**config.mk**
```make
export PLATFORM = asap7
export DESIGN_NAME = uart_rx_fifo
export DESIGN_NICKNAME = d
export VERILOG_FILES = /design/src/rtl/uart_pkg.sv /design/src/rtl/uart_rx_fifo.sv
export SDC_FILE = /design/constraint.sdc
export NUM_CORES = 1
export LEC_CHECK = 0
export ABC_AREA = 1
export BUFFER_PORTS_ARGS = -buffer_cell BUFx2_ASAP7_75t_R
export CAP_MARGIN = 25
export CORE_ASPECT_RATIO = 1.5
export CORE_MARGIN = 2
export CORE_UTILIZATION = 56
export CORNER = TC
export CTS_CLUSTER_SIZE = 12
export DETAILED_ROUTE_END_ITERATION = 10
export MAX_ROUTING_LAYER = M5
export PLACE_DENSITY = 0.78
export SLEW_MARGIN = 15
export SYNTH_ARGS = -nofsm -noshare
export SYNTH_HDL_FRONTEND = slang
export SYNTH_SLANG_ARGS = --single-unit
```
**constraint.sdc**
```tcl
# times in ps, capacitances in fF
create_clock -name clk -period 380 [get_ports clk]
set_clock_uncertainty 20 [all_clocks]
set_input_delay 76 -clock clk [delete_from_list [all_inputs] [get_ports clk]]
set_output_delay 76 -clock clk [all_outputs]
set_load 3 [all_outputs]
```
**src/rtl/uart_pkg.sv**
```systemverilog
// Shared UART constants: data width, RX FIFO defaults and the status bit map
// that the MMIO block uses to pack empty/full/afull into its status register.
package uart_pkg;

  localparam int UART_DATA_W        = 8;
  localparam int UART_RX_FIFO_DEPTH = 16;
  localparam int UART_RX_FIFO_AFULL = 12;

  typedef enum logic [1:0] {
    ST_EMPTY = 2'd0,
    ST_FULL  = 2'd1,
    ST_AFULL = 2'd2
  } uart_st_bit_e;

endpackage

```
**src/rtl/uart_rx_fifo.sv**
```systemverilog
// First-word-fall-through RX byte FIFO with fill level and status flags.
// Define UART_RX_FIFO_HWM_EN to make max_level track the high-water mark.
module uart_rx_fifo
  import uart_pkg::*;
#(
  parameter int DEPTH       = UART_RX_FIFO_DEPTH,
  parameter int DATA_W      = UART_DATA_W,
  parameter int AFULL_LEVEL = UART_RX_FIFO_AFULL
) (
  input  logic                     clk,
  input  logic                     rst_n,
  input  logic                     flush,
  input  logic                     in_valid,
  output logic                     in_ready,
  input  logic [DATA_W-1:0]        in_data,
  output logic                     out_valid,
  input  logic                     out_ready,
  output logic [DATA_W-1:0]        out_data,
  output logic [$clog2(DEPTH):0]   count,
  output logic                     empty,
  output logic                     full,
  output logic                     afull,
  output logic [$clog2(DEPTH):0]   max_level
);

  localparam int ADDR_W = $clog2(DEPTH);
  localparam int CNT_W  = ADDR_W + 1;

  logic [DATA_W-1:0] mem [DEPTH];
  logic [ADDR_W-1:0] wr_ptr, rd_ptr;
  logic [CNT_W-1:0]  count_nxt;
  logic              push, pop;

  // Flags decode only the registered count, so ready/valid never see
  // a combinational path from the opposite side of the stream.
  assign empty     = (count == '0);
  assign full      = (count == CNT_W'(DEPTH));
  assign afull     = (count >= CNT_W'(AFULL_LEVEL));
  assign in_ready  = !full;
  assign out_valid = !empty;
  assign out_data  = mem[rd_ptr];

  assign push = in_valid && in_ready;
  assign pop  = out_valid && out_ready;

  always_comb begin
    count_nxt = count;
    if (flush)
      count_nxt = '0;
    else
      count_nxt = count + CNT_W'(push) - CNT_W'(pop);
  end

  always_ff @(posedge clk or negedge rst_n) begin
    if (!rst_n) begin
      wr_ptr <= '0;
      rd_ptr <= '0;
      count  <= '0;
      for (int i = 0; i < DEPTH; i++) mem[i] <= '0;
    end else begin
      count <= count_nxt;
      if (flush) begin
        wr_ptr <= '0;
        rd_ptr <= '0;
      end else begin
        if (push) begin
          mem[wr_ptr] <= in_data;
          wr_ptr      <= wr_ptr + ADDR_W'(1);
        end
        if (pop) rd_ptr <= rd_ptr + ADDR_W'(1);
      end
    end
  end

`ifdef UART_RX_FIFO_HWM_EN
  // count_nxt never exceeds DEPTH, so the mark saturates there by construction.
  always_ff @(posedge clk or negedge rst_n) begin
    if (!rst_n)
      max_level <= '0;
    else if (flush)
      max_level <= '0;
    else if (count_nxt > max_level)
      max_level <= count_nxt;
  end
`else
  assign max_level = '0;
`endif

endmodule

```
# Yosys cells after proc, flatten, opt, wreduce, memory -nomap -nowiden
# Index checks and enable logic that the tools add are counted.
# W data, S select, Z words.
[op_classes]
add_sub_neg = 4
div = 0
mul = 0
n_mux = 11
shifts = 0
order_cmp = 4
n_eq_ne = 1
reduce_logical = 9
bitwise = 3
[ops]
columns = ["cell", "count"]
rows = [
  ["$bwmux W128", 1],
  ["$bmux W8 S4", 1],
  ["$demux W8 S4", 1],
  ["$mux W8", 3],
  ["$mux W4", 4],
  ["$ge A5 B5 Y1 const B", 2],
  ["$not A4 Y5", 2],
  ["$add A4 B1 Y4 const B", 2],
  ["$add A5 B1 Y5", 1],
  ["$eq A5 B5 Y1 const B", 1],
  ["$ge A5 B4 Y1 const B", 1],
  ["$logic_not A5 Y1", 1],
  ["$lt A5 B1 Y1 const B", 1],
  ["$mux W5", 1],
  ["$sub A5 B1 Y5", 1],
  ["$reduce_bool A2 Y1", 2],
  ["$logic_and A1 B1 Y1", 3],
  ["$logic_not A1 Y1", 2],
  ["$reduce_and A2 Y1", 1],
  ["$not A1 Y1", 1],
]
[word_totals]
mem_count = 0
latchBits = 0
output_inout_bits = 23
wordCells = 51
romBits = 0
ram_bits = 0
regBits = 141

# Longest topological paths before layout
# Gate-level depths: netlist of the first run.
[depth]
depth_word = 6
ltp_mapped = 12
ltp_nobuf = 11

# Worst setup path after synthesis of the first run
# No wires, ideal clock.
[synth_path]
kind = "reg-to-reg"
startpoint = "reg count[0]"
endpoint = "reg count[4]"
setup_ps = 18.8
t_required_ps = 341.2
t_arrival_ps = 329.4
path_stages_with_launch = 12
setup_slack_ps = 11.8
period_less_slack_ps = 368.2
path_cell_list = "DFFASRHQNx1 -> AND2x2 -> NAND2x1 -> OAI21x1 -> NAND2x1 -> AO21x1 -> FAx1 -> INVx1 -> OR2x2 -> OA21x2 -> AOI21x1 -> OA21x2"
[synth_via]
elab_chain_len = 6
[synth_rtl]
columns = ["item", "line", "rtl"]
rows = [
  ["start, declared", "uart_rx_fifo.sv:19", "output logic [$clog2(DEPTH):0] count,"],
  ["start signal, assigned", "uart_rx_fifo.sv:61", "count <= count_nxt;"],
  ["$eq A5 B5 Y1", "uart_rx_fifo.sv:37", "assign full = (count == CNT_W'(DEPTH));"],
  ["$logic_not A1 Y1", "uart_rx_fifo.sv:39", "assign in_ready = !full;"],
  ["$logic_and A1 B1 Y1", "uart_rx_fifo.sv:43", "assign push = in_valid && in_ready;"],
  ["$add A5 B1 Y5", "uart_rx_fifo.sv:51", "count_nxt = count + CNT_W'(push) - CNT_W'(pop);"],
  ["$sub A5 B1 Y5 (*)", "uart_rx_fifo.sv:51", ""],
  ["$mux W5 (*)", "uart_rx_fifo.sv:48", "if (flush)"],
  ["named net count_nxt[4]", "uart_rx_fifo.sv:31", "logic [CNT_W-1:0] count_nxt;"],
]
# Mark *: on every way through the listed nets, which the timed path passes. The rest lies on a longest branch.
# A chain may end at the register's enable or synchronous reset.

# Worst setup path after layout of the first run
[layout_path]
startpoint = "reg rd_ptr[0]"
endpoint = "out out_data[6]"
[layout_via]
elab_chain_len = 4
[layout_rtl]
columns = ["item", "line", "rtl"]
rows = [
  ["start, declared", "uart_rx_fifo.sv:30", "logic [ADDR_W-1:0] wr_ptr, rd_ptr;"],
  ["start signal, assigned", "uart_rx_fifo.sv:70", "if (pop) rd_ptr <= rd_ptr + ADDR_W'(1);"],
  ["$not A4 Y5 (implied by the code)", "uart_rx_fifo.sv:41", "assign out_data = mem[rd_ptr];"],
  ["$bmux W8 S4", "uart_rx_fifo.sv:41", ""],
  ["$mux W8 (implied by the code) (2 in a row)", "uart_rx_fifo.sv:41", ""],
  ["end, declared", "uart_rx_fifo.sv:18", "output logic [DATA_W-1:0] out_data,"],
]
# No other way between the ends. The select of a mux whose other input is x is not followed.

==> flow_metrics.env, run 1 <==
export IMPL_status="complete, but fails checks"
export IMPL_violations="negative setup slack"
export IMPL_cts_max_level=4
export IMPL_rsz0062_at_grt="true"
export IMPL_power_density_nw_per_um2=11400
export IMPL_setup_viol=8
export IMPL_period_share_pct=117
export IMPL_routed_wl_um=2270
export IMPL_clock_fmax_ghz=2.26
export IMPL_ir_drop_v=0.00373
export IMPL_vias=7799
export IMPL_drc_errors=0
export IMPL_r2r_start="count[3]$_DFF_PN0_"
export IMPL_syn_area_um2=117
export IMPL_place_ws_ps=17.2
export IMPL_initial_core_util_pct=57.7
export IMPL_p_leak_uw=0.107
export IMPL_crit_fanout=31
export IMPL_dieArea_um2=343
export IMPL_reg2reg_slack_ps=16
export IMPL_die_width_um=15.8
export IMPL_cp_end_kind="output pin"
export IMPL_crit_path_start_kind="register"
export IMPL_numCtsBuffers=17
export IMPL_wl_m4_um=211
export IMPL_final_min_clock_period_ps=443
export IMPL_yosys_warnings=1
export IMPL_area_delta_synth_final_pct=14.6
export IMPL_dp_hpwl_um=1590
export IMPL_required_ps=284
export IMPL_crit_end="out_data[6]"
export IMPL_routabilityCongestion=0.595
export IMPL_p_switching_uw=537
export IMPL_dieHeight_um=21.7
export IMPL_core_area_um2=202
export IMPL_final_design_area_no_fill_um2=134
export IMPL_diodes=0
export IMPL_pin_count=36
export IMPL_grt_pass1_vias=6982
export IMPL_drt_vias_per_instance=6.88
export IMPL_reg2reg_to="mem[108]$_DFFE_PN0P_"
export IMPL_hold_class="in2async"
export IMPL_cp_arrival_ps=347
export IMPL_clkSinkCount=141
export IMPL_worst_slew_pin_slew_ps=143
export IMPL_rows=64
export IMPL_io_buffers=30
export IMPL_pwr_share_clk_pct=27.2
export IMPL_p_comb_share_pct=38.9
export IMPL_grt_usage_pct=10.6
export IMPL_gr_total_overflow=0
export IMPL_m3WireLength_um=1250
export IMPL_ant_nets=0
export IMPL_ys_seq_area_share_pct=45.7
export IMPL_nNetsFinal=1009
export IMPL_crit_start="rd_ptr[0]$_DFFE_PN0P_"
export IMPL_crit_type="reg2out"
export IMPL_drv_cap=0
export IMPL_syn_inst=808
export IMPL_syn_avg_cell_area_um2=0.145
export IMPL_drt_initial_drc_count=213
export IMPL_cts_tree="done"
export IMPL_place_area_um2=127
export IMPL_clockRootBuffer="BUFx4"
export IMPL_finalMaxSlewViolations=0
export IMPL_synth_seq_cells=141
export IMPL_yosysUniqueCellTypes=28
export IMPL_drive_gt1_share_pct=17.2
export IMPL_relSlewSlack_pct=55.2
export IMPL_clk_pin_slew_ps=14
export IMPL_clockBufferDepth=2
export IMPL_drt_first_pass_iters=4
export IMPL_reg2reg_depth=11
export IMPL_drt_m2_wl_um=760
export IMPL_p_seq_share_pct=33.9
export IMPL_setup_ws_ps=-62.8
export IMPL_grt_max_degree=55
export IMPL_wl_per_cell_um=2.00
export IMPL_swShare_pct=35.3
export IMPL_grt_pass1_wl_um=3590
export IMPL_clk_latency_ps=87
export IMPL_finalHoldViolations=0
export IMPL_finalHoldWorstSlack_ps=1.50
export IMPL_p_int_uw=985
==> state kept, by name (all words and copies together), names as in the netlist <==
signal and count:
count 5, mem 128, rd_ptr 4, wr_ptr 4
==> kinds of logic (layout without fill, tap and decap cells) <==
kind of cell,Yosys count,after routing,synth area share [%]
flops,141,141,45.7
xor+xnor,2,2,0.274
other cells,2,146,0.0749
simple gates,202,202,17.2
fa+ha+maj,1,1,0.175
compound gates,326,326,27.9
buf+inv,134,188,8.65
==> worst min-delay path by stage <==
stage,cells after the start,startpoint,end
floorplan,1,mem[103]$_DFFE_PN0P_,mem[103]$_DFFE_PN0P_
global placement,1,mem[77]$_DFFE_PN0P_,mem[77]$_DFFE_PN0P_
detailed placement,1,mem[39]$_DFFE_PN0P_,mem[39]$_DFFE_PN0P_
CTS,2,rst_n,mem[63]$_DFFE_PN0P_
global route,2,rst_n,mem[63]$_DFFE_PN0P_
finish,2,rst_n,mem[63]$_DFFE_PN0P_
==> layout by cell type, fill, tap and decap left out, types with 6 or more instances in the layout <==
cell type	Yosys	routed
AO21x1	184	184
DFFASRHQNx1	141	141
TIEHIx1	1	141
OAI21x1	132	132
NAND2x1	126	125
INVx1	69	67
BUFx3	7	41
NAND2x2	28	29
BUFx2	35	26
BUFx10	0	20
BUFx6f	6	18
NOR2x1	14	14
NOR2x2	12	12
OR3x1	9	9
AND3x1	6	6
==> synthesized netlist by cell type <==
| cell type | number | area [um^2] |
|---|---|---|
| OR3x1 | 9 | 0.787 |
| AND2x2 | 5 | 0.437 |
| FAx1 | 1 | 0.204 |
| INVx5 | 1 | 0.102 |
| AO32x1 | 2 | 0.233 |
| TIEHIx1 | 1 | 0.0437 |
| TIELOx1 | 1 | 0.0437 |
| INVx2 | 1 | 0.0583 |
| INVx4 | 1 | 0.0875 |
| NOR2x1 | 14 | 1.22 |
| NOR2x2 | 12 | 1.75 |
| BUFx4f | 6 | 0.700 |
| AOI21x1 | 5 | 0.583 |
| BUFx3 | 7 | 0.612 |
| NAND2x2 | 28 | 4.08 |
| AO21x1 | 184 | 16.1 |
| BUFx6f | 6 | 0.875 |
| NAND3x1 | 1 | 0.160 |
| OA21x2 | 3 | 0.306 |
| BUFx2 | 35 | 2.55 |
| OAI21x1 | 132 | 15.4 |
| XOR2x2 | 2 | 0.321 |
| AND3x1 | 6 | 0.525 |
| BUFx12f | 8 | 2.10 |
| INVx1 | 69 | 3.02 |
| OR2x2 | 1 | 0.0875 |
| NAND2x1 | 126 | 11.0 |
| DFFASRHQNx1 | 141 | 53.5 |
==> power groups by stage <==
stage	registers (uW)	clock network [uW]	logic [uW]
final	516	414	592
after global placement	525	0	537
after CTS	515	416	574
after detailed placement	526	0	541
after global routing	520	429	618
after floorplan	517	0	439
==> final cells by class <==
| cell class | count | area, um^2 |
|---|---|---|
| tie cells | 146 | 6.39 |
| multi-input cells | 531 | 53.3 |
| flip-flops and latches | 141 | 53.5 |
| repair buffers | 86 | 8.85 |
| fillers | 1113 | 68.6 |
| well taps | 128 | 3.73 |
| clock inverters | 4 | 0.335 |
| clock buffers | 26 | 4.59 |
| inverters | 72 | 3.30 |
==> worst max-delay path, cell delays in order (launching register included) <==
cell and delay, ps:
DFFASRHQNx1 70, INVx2 23, BUFx12f 26, AO21x1 28, AO21x1 21, AO21x1 22, AO21x1 23, NAND2x1 14
BUFx3 22
==> per-layer routing <==
layer | global-route usage (%) | part of all wire [%] | vias up
M7 | - | 0 | -
M1 | - | - | 2869
M2 | 17.4 | 34 | 4419
M3 | 17.9 | 55 | 466
M6 | - | 0 | 0
M4 | 1.94 | 9.3 | 45
M5 | 2.10 | 2.2 | 0
==> what timing repair did <==
action	4_1_cts	5_1_grt
setup buffers	4	3
pin swaps	2	11
endpoints found under the hold margin	43	0
gates cloned	2	1
setup endpoints to repair	10	12
hold buffers	1	0
gates resized for setup	18	11
==> through the flow <==
stage	utilization (%)	power [uW]	std cells	setup TNS [ps]
after floorplan	-	956	952	0
after global placement	62.8	1060	1093	0
after detailed placement	62.8	1070	1093	0
after CTS	65.7	1510	1130	-461
after global routing	66.1	1570	1134	-572
final	66.1	1520	1134	-486
(Power assumes the default switching activity.)
==> inputs of run 2 (changes only) <==
--- a/config.mk
+++ b/config.mk
@@ -16,6 +16,7 @@
 export DETAILED_ROUTE_END_ITERATION = 10
 export MAX_ROUTING_LAYER = M5
 export PLACE_DENSITY = 0.78
+export SETUP_SLACK_MARGIN = 20.0
 export SLEW_MARGIN = 15
 export SYNTH_ARGS = -nofsm -noshare
 export SYNTH_HDL_FRONTEND = slang
==> flow_metrics.env, run 2 (synthesis results as in run 1) <==
export IMPL_reg_largest_list="mem (128), count (5)"
export IMPL_layout_cells_non_filler=1151
export IMPL_drv_cap=0
export IMPL_cts_max_level=4
export IMPL_power_uw=1520
export IMPL_wl_m4_um=215
export IMPL_required_ps=284
export IMPL_area_delta_synth_final_pct=16.3
export IMPL_routabilityCongestion=0.617
export IMPL_relSlewSlack_pct=61.4
export IMPL_finalMaxSlewViolations=0
export IMPL_clk_pin_slew_ps=15
export IMPL_worst_slew_pin_slew_ps=124
export IMPL_power_density_nw_per_um2=11200
export IMPL_routed_wl_um=2290
export IMPL_ant_nets=0
export IMPL_diodes=0
export IMPL_io_buffers=30
export IMPL_period_share_pct=119
export IMPL_final_min_clock_period_ps=454
export IMPL_dieHeight_um=21.7
export IMPL_cts_tree="done"
export IMPL_pin_count=36
export IMPL_tns_ps=-543
export IMPL_clockBufferDepth=2
export IMPL_nNetsFinal=1025
export IMPL_drt_vias_per_instance=6.77
export IMPL_drt_first_pass_iters=4
export IMPL_drt_initial_drc_count=168
export IMPL_setup_ws_ps=-73.8
export IMPL_initial_core_util_pct=57.7
export IMPL_layout_common_cells="AO21x1 (184), DFFASRHQNx1 (141), TIEHIx1 (141)"
export IMPL_crit_path_start_kind="register"
export IMPL_cp_arrival_ps=358
export IMPL_numCtsBuffers=17
export IMPL_crit_fanout=61
export IMPL_vias=7792
export IMPL_grt_max_degree=62
export IMPL_m3WireLength_um=1270
export IMPL_grt_usage_pct=10.4
export IMPL_dieArea_um2=343
export IMPL_hold_class="in2async"
export IMPL_gr_total_overflow=0
export IMPL_cp_end_kind="output pin"
export IMPL_finalHoldViolations=0
export IMPL_clockRootBuffer="BUFx4"
export IMPL_core_area_um2=202
export IMPL_setup_viol=8
export IMPL_crit_type="reg2out"
export IMPL_clk_latency_ps=85
export IMPL_place_inst=1081
export IMPL_grt_pass1_wl_um=3570
export IMPL_final_common_cell="AO21x1"
export IMPL_clock_fmax_ghz=2.20
export IMPL_rows=64
export IMPL_wl_per_cell_um=1.99
export IMPL_regMostFlops="mem"
export IMPL_ir_drop_v=0.00374
export IMPL_largest_reg_flops=128
export IMPL_p_leak_uw=0.111
export IMPL_rsz0062_at_grt="true"
export IMPL_die_width_um=15.8
export IMPL_clkSinkCount=141
export IMPL_finalHoldWorstSlack_ps=2.00
export IMPL_drive_gt1_share_pct=19.2
export IMPL_utilization_pct=67.1
export IMPL_drt_m2_wl_um=748
export IMPL_violations="negative setup slack"
export IMPL_grt_pass1_vias=7068
export IMPL_status="complete, but fails checks"
export IMPL_dp_hpwl_um=1540
export IMPL_drc_errors=0
## run 2: final cells by class
type | count | area (um^2)
Sequential cell | 141 | 53.5
Tap cell | 128 | 3.73
Clock buffer | 25 | 4.94
Multi-Input combinational cell | 531 | 53.6
Tie cell | 146 | 6.39
Timing Repair Buffer | 102 | 10.0
Inverter | 72 | 3.30
Fill cell | 1041 | 66.6
Clock inverter | 6 | 0.510
## run 2: what timing repair did
action                     in CTS  in global routing
hold buffers                    1                  0
setup buffers                   6                 30
setup endpoints to repair      13                 74
resized for setup               3                 16
gates cloned                    0                  2
pin swaps                       6                 14
hold endpoints to repair       40                  0
## run 2: critical path: stages, from the launching register on
cell and delay [ps]:
DFFASRHQNx1 69, BUFx10 41, AO21x1 36, AO21x1 22, AO21x1 23, AO21x1 24, NAND2x1 14, BUFx2 25
## run 2: worst paths after layout
path / from / end / slack (ps) / cells past startpoint
max in group asynchronous: rst_n / mem[92]$_DFFE_PN0P_ / 218 / 3
min in group clk: flush / count[3]$_DFF_PN0_ / 10 / 3
worst max-delay path: rd_ptr[0]$_DFFE_PN0P_ / out_data[4] / -74 / 7
worst min register to register: mem[96]$_DFFE_PN0P_ / mem[96]$_DFFE_PN0P_ / 35 / 1
worst max register to register: count[0]$_DFF_PN0_ / count[4]$_DFF_PN0_ / 18 / 11
worst min-delay path: rst_n / wr_ptr[0]$_DFFE_PN0P_ / 2 / 2
## run 2: routing by layer
layer | global-route usage [%] | share of wire, % | up-vias
M6 | - | 0 | 0
M7 | - | 0 | -
M2 | 17.1 | 33 | 4404
M3 | 17.8 | 56 | 442
M5 | 1.90 | 2.4 | 0
M1 | - | - | 2902
M4 | 1.86 | 9.4 | 44
## run 2: where the power goes
| group | internal (uW) | switching, uW |
|---|---|---|
| registers | 461 | 56.4 |
| clock network | 274 | 175 |
| logic | 251 | 303 |
| total | 986 | 534 |
## run 2: stage by stage
stage          area, um^2  worst slack [ps]
2_1_floorplan         123              14.6
3_3_place_gp          126              12.7
3_5_place_dp          126              8.19
4_1_cts               132             -64.1
5_1_grt               136             -86.4
6_report              136             -73.8
